### config.mk
export PLATFORM = ihp-sg13g2
export DESIGN_NAME = neuron_acc_ctrl
export DESIGN_NICKNAME = d
export VERILOG_FILES = /design/src/rtl/neuron_acc_ctrl.sv
export SDC_FILE = /design/constraint.sdc
export NUM_CORES = 1
export LEC_CHECK = 0
export BUFFER_PORTS_ARGS = -buffer_cell sg13g2_buf_2
export CAP_MARGIN = 20
export CORE_MARGIN = 20
export CORE_UTILIZATION = 38
export CTS_BUF_LIST = sg13g2_buf_8 sg13g2_buf_16
export DETAILED_ROUTE_END_ITERATION = 6
export PLACE_DENSITY_LB_ADDON = 0.05
export SYNTH_ARGS = -nofsm -noshare
export SYNTH_HDL_FRONTEND = slang
export SYNTH_SLANG_ARGS = --single-unit
### constraint.sdc
create_clock -name clk -period 2 [get_ports clk]
set_input_delay 0.1 -clock clk [delete_from_list [all_inputs] [get_ports clk]]
set_output_delay 0.1 -clock clk [all_outputs]
set_load 0.05 [all_outputs]
### src/rtl/neuron_acc_ctrl.sv
// Sequencer for the combinational perceptron: owns the accumulator,
// streams (activation, weight) pairs, optionally activates, returns result.
module neuron_acc_ctrl #(
    parameter int CNT_W = 8
) (
    input  logic             clk,
    input  logic             rst,
    input  logic             start,
    input  logic [CNT_W-1:0] n_in,
    input  logic             act_cfg,
    input  logic             in_valid,
    output logic             in_ready,
    input  logic [23:0]      in_a,
    input  logic [15:0]      in_w,
    output logic [23:0]      pe_a,
    output logic [15:0]      pe_b,
    output logic [23:0]      pe_x,
    output logic             pe_stop,
    output logic             pe_acti_en,
    input  logic [23:0]      pe_out,
    output logic             busy,
    output logic             res_valid,
    output logic [23:0]      res_data,
    input  logic             res_ready
);

    typedef enum logic [1:0] {
        IDLE  = 2'd0,
        ACCUM = 2'd1,
        ACTIV = 2'd2,
        DONE  = 2'd3
    } state_t;

    state_t           state_q, state_d;
    logic [23:0]      acc_q, acc_d;
    logic [CNT_W-1:0] cnt_q, cnt_d;
    logic             act_q, act_d;

    logic in_accum;
    logic in_hs;

    assign in_accum = (state_q == ACCUM);
    assign in_hs    = in_accum & in_valid;

    always_comb begin
        state_d = state_q;
        acc_d   = acc_q;
        cnt_d   = cnt_q;
        act_d   = act_q;
        unique case (state_q)
            IDLE: begin
                if (start) begin
                    acc_d = '0;
                    cnt_d = n_in;
                    act_d = act_cfg;
                    if (n_in != '0)
                        state_d = ACCUM;
                    else if (act_cfg)
                        state_d = ACTIV;
                    else
                        state_d = DONE;
                end
            end
            ACCUM: begin
                if (in_hs) begin
                    acc_d = pe_out;
                    cnt_d = cnt_q - CNT_W'(1);
                    if (cnt_q == CNT_W'(1))
                        state_d = act_q ? ACTIV : DONE;
                end
            end
            ACTIV: begin
                acc_d   = pe_out;
                state_d = DONE;
            end
            DONE: begin
                if (res_ready)
                    state_d = IDLE;
            end
            default: state_d = IDLE;
        endcase
    end

    always_ff @(posedge clk) begin
        if (rst) begin
            state_q <= IDLE;
            acc_q   <= '0;
            cnt_q   <= '0;
            act_q   <= 1'b0;
        end else begin
            state_q <= state_d;
            acc_q   <= acc_d;
            cnt_q   <= cnt_d;
            act_q   <= act_d;
        end
    end

    // The perceptron only advances on a real handshake; otherwise it passes x through.
    assign in_ready   = in_accum;
    assign pe_a       = in_accum ? in_a : 24'd0;
    assign pe_b       = in_accum ? in_w : 16'd0;
    assign pe_x       = acc_q;
    assign pe_stop    = ~in_hs;
    assign pe_acti_en = (state_q == ACTIV);
    assign busy       = (state_q != IDLE);
    assign res_valid  = (state_q == DONE);
    assign res_data   = acc_q;

endmodule

# --- Word-level counts from Yosys, hierarchy flattened ---
# Cells that the tools add are included.
totals:
  out_inout_bits: 93
  regBits: 35
  inputBits: 78
classes:
  n_mux: 16
  bitwise: 2
  eq_ne: 8
  n_addsub: 1
  reduce_logical: 9
ops:
  columns: ["operator", "count"]
  rows:
  - ["two-way mux 24 bit", 3]
  - ["one-hot mux 24 bit (3 select lines)", 1]
  - ["two-way mux 16 bit", 1]
  - ["two-way mux 8 bit", 2]
  - ["one-hot mux 8 bit (2 select lines)", 1]
  - ["two-way mux 2 bit", 5]
  - ["equality test 8 x 1 -> 1 bit, second input constant", 1]
  - ["one-hot mux 2 bit (4 select lines)", 1]
  - ["nonzero test 8 bit", 1]
  - ["subtractor 8 x 1 -> 8 bit, second input constant", 1]
  - ["inequality test 2 x 1 -> 1 bit, second input constant", 3]
  - ["AND reduction 3 bit", 2]
  - ["equality test 2 bit, second input constant", 2]
  - ["AND reduction 4 bit", 1]
  - ["nonzero test 2 bit", 2]
  - ["nonzero test 3 bit", 1]
  - ["equality test 2 x 1 -> 1 bit, second input constant", 1]
  - ["zero test 2 bit", 1]
  - ["two-way mux 1 bit", 2]
  - ["inequality test 2 bit, second input constant", 1]
  - ["AND reduction 2 bit", 1]
  - ["AND 1 bit", 1]
  - ["inverter 1 bit", 1]

# --- Depth between registers and ports, before layout ---
# Gate-level depths: netlist (run 1).
logic_depth:
  depth_word: 4
  mapped_depth: 7

# --- Worst setup path after synthesis (run 1) ---
# Ideal clock, no wire load.
synth_path:
  path_type: "register -> register"
  start: "register state_q[0]"
  end: "register acc_q[0], in the netlist pe_x[0]"
  path_stages_with_launch: 7
  synth_period_minus_slack_ps: 1278
  arrival_ps: 1155
  path_slack_ps: 722
  setup_time_ps: 123
  required_ps: 1877
  path_buffers: 2
  path_cell_list: "dfrbpq_1 > buf_4 > nand3b_1 > nand2_1 > buf_1 > a22oi_1 > nor2_1"
synth_via:
  elab_chain_cells: 4
synth_lines:
  columns: ["item", "line_no", "rtl"]
  rows:
  - ["start, declared", "34", "state_t state_q, state_d;"]
  - ["start signal, assigned", "91", "state_q <= state_d;"]
  - ["equality test 2 x 1 -> 1 bit", "42, 50", null]
  - ["AND 1 bit", "43", "assign in_hs = in_accum & in_valid;"]
  - ["inequality test 2 x 1 -> 1 bit (no source line)", null, null]
  - ["AND reduction 3 bit (no source line)", null, null]
  - ["end signal, assigned", "87", "acc_q <= '0;"]
  - ["end signal, assigned", "92", "acc_q <= acc_d;"]
  - ["end, declared", "35", "logic [23:0] acc_q, acc_d;"]
# Several ways; a longest one is shown, not always the timed one.
# A chain may end at the register's enable or synchronous reset.

# --- Worst setup path after layout (run 1) ---
layout_path:
  start: "register state_q[0]"
  end: "output pe_b[7]"
layout_via:
  elab_chain_cells: 2
layout_lines:
  columns: ["item", "line_no", "rtl"]
  rows:
  - ["equality test 2 x 1 -> 1 bit", "42", "assign in_accum = (state_q == ACCUM);"]
  - ["two-way mux 16 bit", "101", "assign pe_b = in_accum ? in_w : 16'd0;"]
  - ["end, declared", "16", "output logic [15:0] pe_b,"]
# No other way between the ends.

==> results.toml, run 1 <==
[final_layout]
diodes = 0
nNetsFinal = 527
final_cells = 452
mostFrequentLayoutCells = "buf_2, and2_1, dfrbpq_1, tiehi, nor2_1"
final_layout_size_suffix_gt1_share_pct = 40.3
area_growth_pct = 48.5
fin_area_um2 = 5550
final_common_cell = "buf_2"

[min_path]
min_path_type = "input port to flop"
whs_path_depth = 2

[clock_tree]
cts.path.max_buffers = 2
postCtsSetupBuffers = 0
cts_hold_buf = 0
cts_max_level = 3
clk_pin_slew_ps = 30
cts_root_buf = "buf_8"
cts_tree = "done"
clock_sinks = 35
cts-resized-gates = 0
clk-insertion-delay-late_ps = 170
numCtsBuffers = 9

[timing]
slew_headroom_pct = 85.4
final_hold_viol_count = 0
worstMarginPinSlew_ps = 365
fmax_ghz = 0.681
rsz0062_at_grt = "false"
finalCriticalPeriod_ps = 1470
fin_ws_ps = 532
setup_tns_ps = 0
setup_viol = 0
drv_fanout = 0
fin_worst_skew_ps = 2.89
post-route-period-util_pct = 73.4
finalMaxSlewViolations = 0

[critical_path]
critPathArrivalTime_ps = 1370
worstPathRequired_ps = 1900
reg2reg_depth = 6
cp_max_fo = 8
worst_setup_path_start_kind = "flop"
critPathKind = "flop to output port"
rrSetupSlack_ps = 690
endpoint_kind = "output port"

[logic_synthesis]
synthSimpleGateAreaFrac_pct = 24.9
muxShareOfSynthArea_pct = 0.971
synth_top_cell_by_area = "dfrbpq_1"
yosysTopAreaCellShare_pct = 45.9
ys_ff_latch = 35
synth.avg_cell_area_um2 = 14.8
synth_comb_area_leader = "simple AND/OR/NAND/NOR gates"
ys_types = 27
synth_area_leaders = "dfrbpq_1, and2_1, a22oi_1"
seq_area_frac_synth_pct = 45.9
syn-cell-area_um2 = 3740
synth_compound_area_share_pct = 16.4
yosys_warnings = 1
synthXorXnorAreaFrac_pct = 0
syn_inst = 253
ys.flop_type = "dfrbpq_1"

[die]
nWellTaps = 0
start_util_pct = 40.0
die_y_um = 139
rows = 25
die-area_um2 = 19400
die_w_um = 139
core_um2 = 9340
ioPinCount = 171

[drt]
wl_per_cell_um = 24.8
metal4_length_um = 27
ant_nets = 0
metal3_wirelength_mm = 4.76
firstDrtPassIters = 4
vias = 2187
finalWirelength_mm = 11.2
drtIter0Drc = 107
viasPerCell = 4.84
drc = 0
wl_metal2_mm = 6.45

[power_and_ir_drop]
ir_worst_vdd_mv = 3.43
p_per_area_nw_per_um2 = 484
p_total_mw = 2.69
power.leakage_nw = 262

[placement]
placed_area_um2 = 5310
dpl.cell_count = 438
gp_congestion = 0.604
dp_slack_ps = 688
numPortBuffers = 170
hpwlAfterDp_mm = 9.68

[grt]
grt_pass1_vias = 2291
grt_max_degree = 9
grt.total_usage_pct = 7.79
antenna_found_initial = 0
grt_pass1_wl_mm = 16.5
grt_overflow_total = 0

[run]
max-cap-violations = 0

[run_status]
status = "completed"
logic make-up after synthesis:
| family | count (synthesis) |
|---|---|
| AO/OA/AOI/OAI | 59 |
| buffers and inverters | 51 |
| flip-flops | 35 |
| multiplexers | 2 |
| other | 1 |
| AND/OR/NAND/NOR | 105 |
state kept, by name, indices dropped and copies added, names as in the netlist:
register and count:
act_q 1, cnt_q 8, pe_x 24, state_q 2
worst max-delay path: stages, from the launching register on:
cell and delay, ps:
dfrbpq_1 190, buf_1 170, nand2b_2 160, inv_2 80, buf_1 160, buf_1 180, and2_1 120, buf_2 140
synth_stat cells, types with 2 or more instances:
master	instances
buf_8	3
nand2_1	5
mux2_1	2
buf_4	3
or2_1	2
a221oi_1	5
nand2b_2	2
nand4_1	2
a22oi_1	25
nand3_1	2
nand3b_1	2
nor2b_1	2
a21oi_1	13
buf_1	32
nor2_1	28
and2_1	42
buf_2	4
or4_1	2
a21o_1	2
dfrbpq_1	35
o21ai_1	14
nor3_1	7
nor4_1	4
inv_1	8
nand2b_1	5
routing by layer:
layer / global-route usage [%] / share of wire (%)
Metal2: 20.5 / 57
Metal3: 11.8 / 42
Metal4: 0 / 0.24
Metal5: 0 / 0
final timing paths:
check	from	endpoint
hold / removal	rst	act_q
hold reg to reg	pe_x[6]	pe_x[6]
setup reg to reg	state_q[1]	pe_x[8]
setup / recovery	state_q[0]	pe_b[7]
per-stage QoR:
stage / util [%] / hold slack [ps]
6_report: 59.4 / 63.1
5_1_grt: 59.4 / 56.5
4_1_cts: 59.4 / 57.4
3_5_place_dp: 56.9 / 238
3_3_place_gp: 56.9 / 235
2_1_floorplan: - / 214
power by group:
group          total (mW)  internal (mW)  switching [mW]
logic                1.02          0.326           0.698
clock network       0.537          0.337           0.199
registers            1.13           1.08          0.0514
final cells by class:
cell class	instances	area [um^2]
clock buffer	9	212
inverter	9	50.8
timing repair buffer	193	1710
tie	35	254
fill	570	3790
clock inverter	5	27.2
sequential	35	1710
multi-input combinational	166	1580
Power figures use the tool's default switching activity.
==> run 2, diff against run 1 <==
==> constraint.sdc (replaced) <==
create_clock -name clk -period 1.35 [get_ports clk]
set_input_delay 0.0675 -clock clk [delete_from_list [all_inputs] [get_ports clk]]
set_output_delay 0.0675 -clock clk [all_outputs]
set_load 0.05 [all_outputs]
==> run 2 against run 1 <==
Effect of this change: first-iteration DRC count is 10% lower; non-clock buffer count is 5 higher; sequential power is 48% higher; combinational power is 50% higher; critical path type unchanged; cell count is 1.1% higher; critical path depth is 1 lower; core utilization is 0.45 points higher; die area stayed put; via count is 2.4% higher; largest power group unchanged; total power is 48% higher; clock skew is 0.74 ps lower; register-to-register slack worse by 480 ps.
==> results.toml, run 2 (synthesis gave the netlist of run 1 again) <==
[grt]
grt_pass1_vias = 2364
antenna_found_initial = 0
grt_max_degree = 9
grt.total_usage_pct = 7.90
grt_overflow_total = 0
grt_pass1_wl_mm = 16.7

[final_layout]
nNetsFinal = 532
final_layout_size_suffix_gt1_share_pct = 40.5
diodes = 0
largest_reg_flops = 24
final_common_cell = "buf_2"
area_growth_pct = 49.6
fin_area_um2 = 5590
fill_cells = 549
mostFrequentLayoutCells = "buf_2, and2_1, dfrbpq_1, tiehi, nor2_1"
final_cells = 457

[die]
die-area_um2 = 19400
nWellTaps = 0
ioPinCount = 171
rows = 25
die_y_um = 139
die_w_um = 139
core_um2 = 9340
start_util_pct = 40.0

[clock_tree]
numCtsBuffers = 9
cts.path.max_buffers = 2
cts_hold_buf = 0
cts-resized-gates = 0
clk_pin_slew_ps = 30
clk-insertion-delay-late_ps = 170
postCtsSetupBuffers = 0
cts_root_buf = "buf_8"
cts_tree = "done"
cts_max_level = 3
clock_sinks = 35

[timing]
worstMarginPinSlew_ps = 358
finalCriticalPeriod_ps = 1230
final_hold_viol_count = 0
fin_worst_skew_ps = 2.14
rsz0062_at_grt = "false"
slew_headroom_pct = 85.7
setup_tns_ps = 0
finalMaxSlewViolations = 0
setup_viol = 0
post-route-period-util_pct = 91.4
drv_fanout = 0
fin_ws_ps = 116
fmax_ghz = 0.811

[critical_path]
cp_max_fo = 8
critPathKind = "flop to output port"
endpoint_kind = "output port"
reg2reg_depth = 4
worst_setup_path_start_kind = "flop"
worstPathRequired_ps = 1280
critPathArrivalTime_ps = 1170

[placement]
hpwlAfterDp_mm = 9.69
dpl.cell_count = 442
dp_slack_ps = 215
placed_area_um2 = 5350
numPortBuffers = 170
gp_congestion = 0.604

[power_and_ir_drop]
p_per_area_nw_per_um2 = 712
ir_worst_vdd_mv = 8.71
power.leakage_nw = 264

[drt]
finalWirelength_mm = 11.2
ant_nets = 0
drc = 0
vias = 2239
drtIter0Drc = 96
firstDrtPassIters = 4
wl_per_cell_um = 24.6
viasPerCell = 4.90

[run_status]
status = "completed"

[min_path]
whs_path_depth = 2
min_path_type = "input port to flop"

[run]
max-cap-violations = 0
run 2: cell types whose count changed in the layout (fill, tap and decap cells not counted), sizes merged:
| cell | delta |
|---|---|
| buf | +5 |
run 2: final timing paths:
path         startpoint          to  slack [ps]
max          state_q[1]    pe_a[14]         120
min                 rst    cnt_q[0]          70
max reg2reg    cnt_q[2]  state_q[1]         210
min reg2reg     pe_x[6]     pe_x[6]         310
run 2: through the flow:
stage	total power, mW	hold WS, ps	utilization, %
2_1_floorplan	2.80	182	-
3_3_place_gp	3.20	246	57.1
3_5_place_dp	3.22	252	57.2
4_1_cts	4.01	70.0	59.8
5_1_grt	4.16	70.8	59.9
6_report	3.99	74.6	59.9
run 2: area by class of cell:
cell class	count	area (um^2)	share of cell area [%]
Inverter	9	50.8	0.908
Sequential cell	35	1710	30.7
Clock inverter	5	27.2	0.487
Clock buffer	9	212	3.80
Tie cell	35	254	4.54
Timing Repair Buffer	198	1750	31.3
Multi-Input combinational cell	166	1580	28.3
run 2: power breakdown:
group / switching, mW / internal, mW / total, mW
sequential: 0.0795 / 1.60 / 1.67
clock: 0.284 / 0.499 / 0.784
combinational: 1.03 / 0.494 / 1.53
total: 1.40 / 2.59 / 3.99
run 2: per-layer routing:
layer	vias up	track usage (%)	routed length, um
Metal1	1246	-	-
Metal2	970	20.4	6310
Metal3	23	12.2	4790
Metal4	0	0	137
Metal5	-	0	0
run 2: worst max-delay path: stages (launching register included):
cell,delay (ps)
dfrbpq_1,200
nand2b_2,130
inv_2,60
buf_1,160
buf_1,180
and2_1,120
buf_2,140
==> run 3, diff against run 2 <==
--- a/config.mk
+++ b/config.mk
@@ -11,7 +11,7 @@
 export CORE_UTILIZATION = 38
 export CTS_BUF_LIST = sg13g2_buf_8 sg13g2_buf_16
 export DETAILED_ROUTE_END_ITERATION = 6
-export PLACE_DENSITY_LB_ADDON = 0.05
+export PLACE_DENSITY = 0.83
 export SYNTH_ARGS = -nofsm -noshare
 export SYNTH_HDL_FRONTEND = slang
 export SYNTH_SLANG_ARGS = --single-unit
==> run 3 against run 2 <==
Effect of this change: wire length up 4.7%; count of clock-buffer cells in the layout unchanged; register-to-register slack worse by 30 ps; largest power group unchanged; worst hold slack better by 9.6 ps; total power up 0.35%; clock power about the same; critical endpoint is now pe_a[18]; via count up 2.2%.
==> results.toml, run 3 (synthesis gave the netlist of run 1 again) <==
[run_status]
status = "completed"

[timing]
post-route-period-util_pct = 92.4
finalMaxSlewViolations = 0
slew_headroom_pct = 87.9
setup_tns_ps = 0
final_hold_viol_count = 0
worstMarginPinSlew_ps = 304
rsz0062_at_grt = "false"
fmax_ghz = 0.802
fin_worst_skew_ps = 1.74
setup_viol = 0
fin_ws_ps = 103
finalCriticalPeriod_ps = 1250
holdWs_ps = 84.2
drv_fanout = 0

[power_and_ir_drop]
pwr-share-clk_pct = 19.7
combPwrFrac_pct = 38.4
p_per_area_nw_per_um2 = 717
p_int_mw = 2.59
p_sw_mw = 1.41
power.leakage_nw = 268
p_sw_share_pct = 35.3
ir_worst_vdd_mv = 8.57
power_frac_seq_pct = 42.0

[critical_path]
rrSetupSlack_ps = 180
critPathArrivalTime_ps = 1180
critPathLaunch = "state_q[1]"
worst_setup_path_start_kind = "flop"
worstPathRequired_ps = 1280
reg2reg_depth = 4
endpoint_kind = "output port"
cp_max_fo = 8
regToRegEndpoint = "state_q[1]"
critPathKind = "flop to output port"
r2r-start = "cnt_q[3]"
crit_end = "pe_a[18]"

[die]
die_w_um = 139
die-area_um2 = 19400
ioPinCount = 171
rows = 25
die_y_um = 139
nWellTaps = 0
core_um2 = 9340
start_util_pct = 40.0

[placement]
dp_slack_ps = 200
hpwlAfterDp_mm = 10.2
numPortBuffers = 170
gp_congestion = 0.535

[clock_tree]
clock_sinks = 35
cts_max_level = 3
cts.path.max_buffers = 2
cts_hold_buf = 0
cts_tree = "done"
clk-insertion-delay-late_ps = 170
numCtsBuffers = 9
cts_root_buf = "buf_8"
clk_pin_slew_ps = 30

[grt]
grt_pass1_vias = 2256
grt_overflow_total = 0
grt_pass1_wl_mm = 17.0
grt_max_degree = 9
grt.total_usage_pct = 8.08
antenna_found_initial = 0

[final_layout]
area_growth_pct = 49.2
mostFrequentLayoutCells = "buf_2, and2_1, dfrbpq_1, tiehi, nor2_1"
final_layout_size_suffix_gt1_share_pct = 40.9
final_common_cell = "buf_2"
nNetsFinal = 530
fill_cells = 540
diodes = 0
largest_reg_flops = 24

[run]
max-cap-violations = 0

[drt]
ant_nets = 0
drc = 0
firstDrtPassIters = 4
finalWirelength_mm = 11.8
drtIter0Drc = 134
wl_per_cell_um = 25.9
viasPerCell = 5.03
vias = 2289

[min_path]
min_path_type = "input port to flop"
[run 3: cell count changes in the layout (fill, tap and decap cells not counted)]
cell | previous run | this run
buf_1 | 25 | 22
buf_2 | 173 | 174
[run 3: metrics by stage]
| stage | util, % | instances | power (mW) | cell area, um^2 |
|---|---|---|---|---|
| after floorplan | - | 287 | 2.80 | 3990 |
| after global placement | 57.0 | 439 | 3.18 | 5320 |
| after detailed placement | 57.0 | 439 | 3.21 | 5320 |
| after CTS | 59.5 | 453 | 4.01 | 5560 |
| after global routing | 59.7 | 455 | 4.17 | 5580 |
| final | 59.7 | 455 | 4.00 | 5580 |
[run 3: area by class of cell]
| cell class | count | area, um^2 | area share [%] |
|---|---|---|---|
| repair buffers | 196 | 1740 | 31.1 |
| clock buffers | 9 | 212 | 3.80 |
| tie cells | 35 | 254 | 4.55 |
| inverters | 9 | 50.8 | 0.910 |
| flip-flops and latches | 35 | 1710 | 30.7 |
| multi-input cells | 166 | 1580 | 28.4 |
| clock inverters | 5 | 27.2 | 0.488 |
[run 3: repair_timing]
action | CTS | global route
setup buffers | 0 | 2
setup endpoints to repair | 0 | 37
resized for setup | 0 | 2
[run 3: worst min-delay path by stage]
stage	from	endpoint	depth (start not counted)
floorplan	pe_out[0]	pe_x[0]	2
global placement	pe_out[16]	pe_x[16]	3
detailed placement	pe_out[12]	pe_x[12]	3
CTS	pe_out[12]	pe_x[12]	3
global route	pe_out[12]	pe_x[12]	3
finish	pe_out[15]	pe_x[15]	3
[run 3: power by group through the flow]
stage	Sequential (mW)	Clock, mW	Combinational, mW
detailed placement	1.69	0	1.52
CTS	1.68	0.806	1.53
global route	1.69	0.843	1.63
global placement	1.68	0	1.50
floorplan	1.78	0	1.02
finish	1.68	0.787	1.53
[run 3: worst max-delay path, cell delays in order (launching register included)]
cell and delay, ps:
dfrbpq_1 210, nand2b_2 150, inv_2 100, buf_2 140, buf_1 140, and2_1 120
buf_2 150
[run 3: routing by layer]
metal	vias to the layer above	wire length (um)	GRT usage (%)
Metal1	1240	-	-
Metal2	1002	7980	25.5
Metal3	47	3540	9.00
Metal4	0	252	0
Metal5	-	0	0
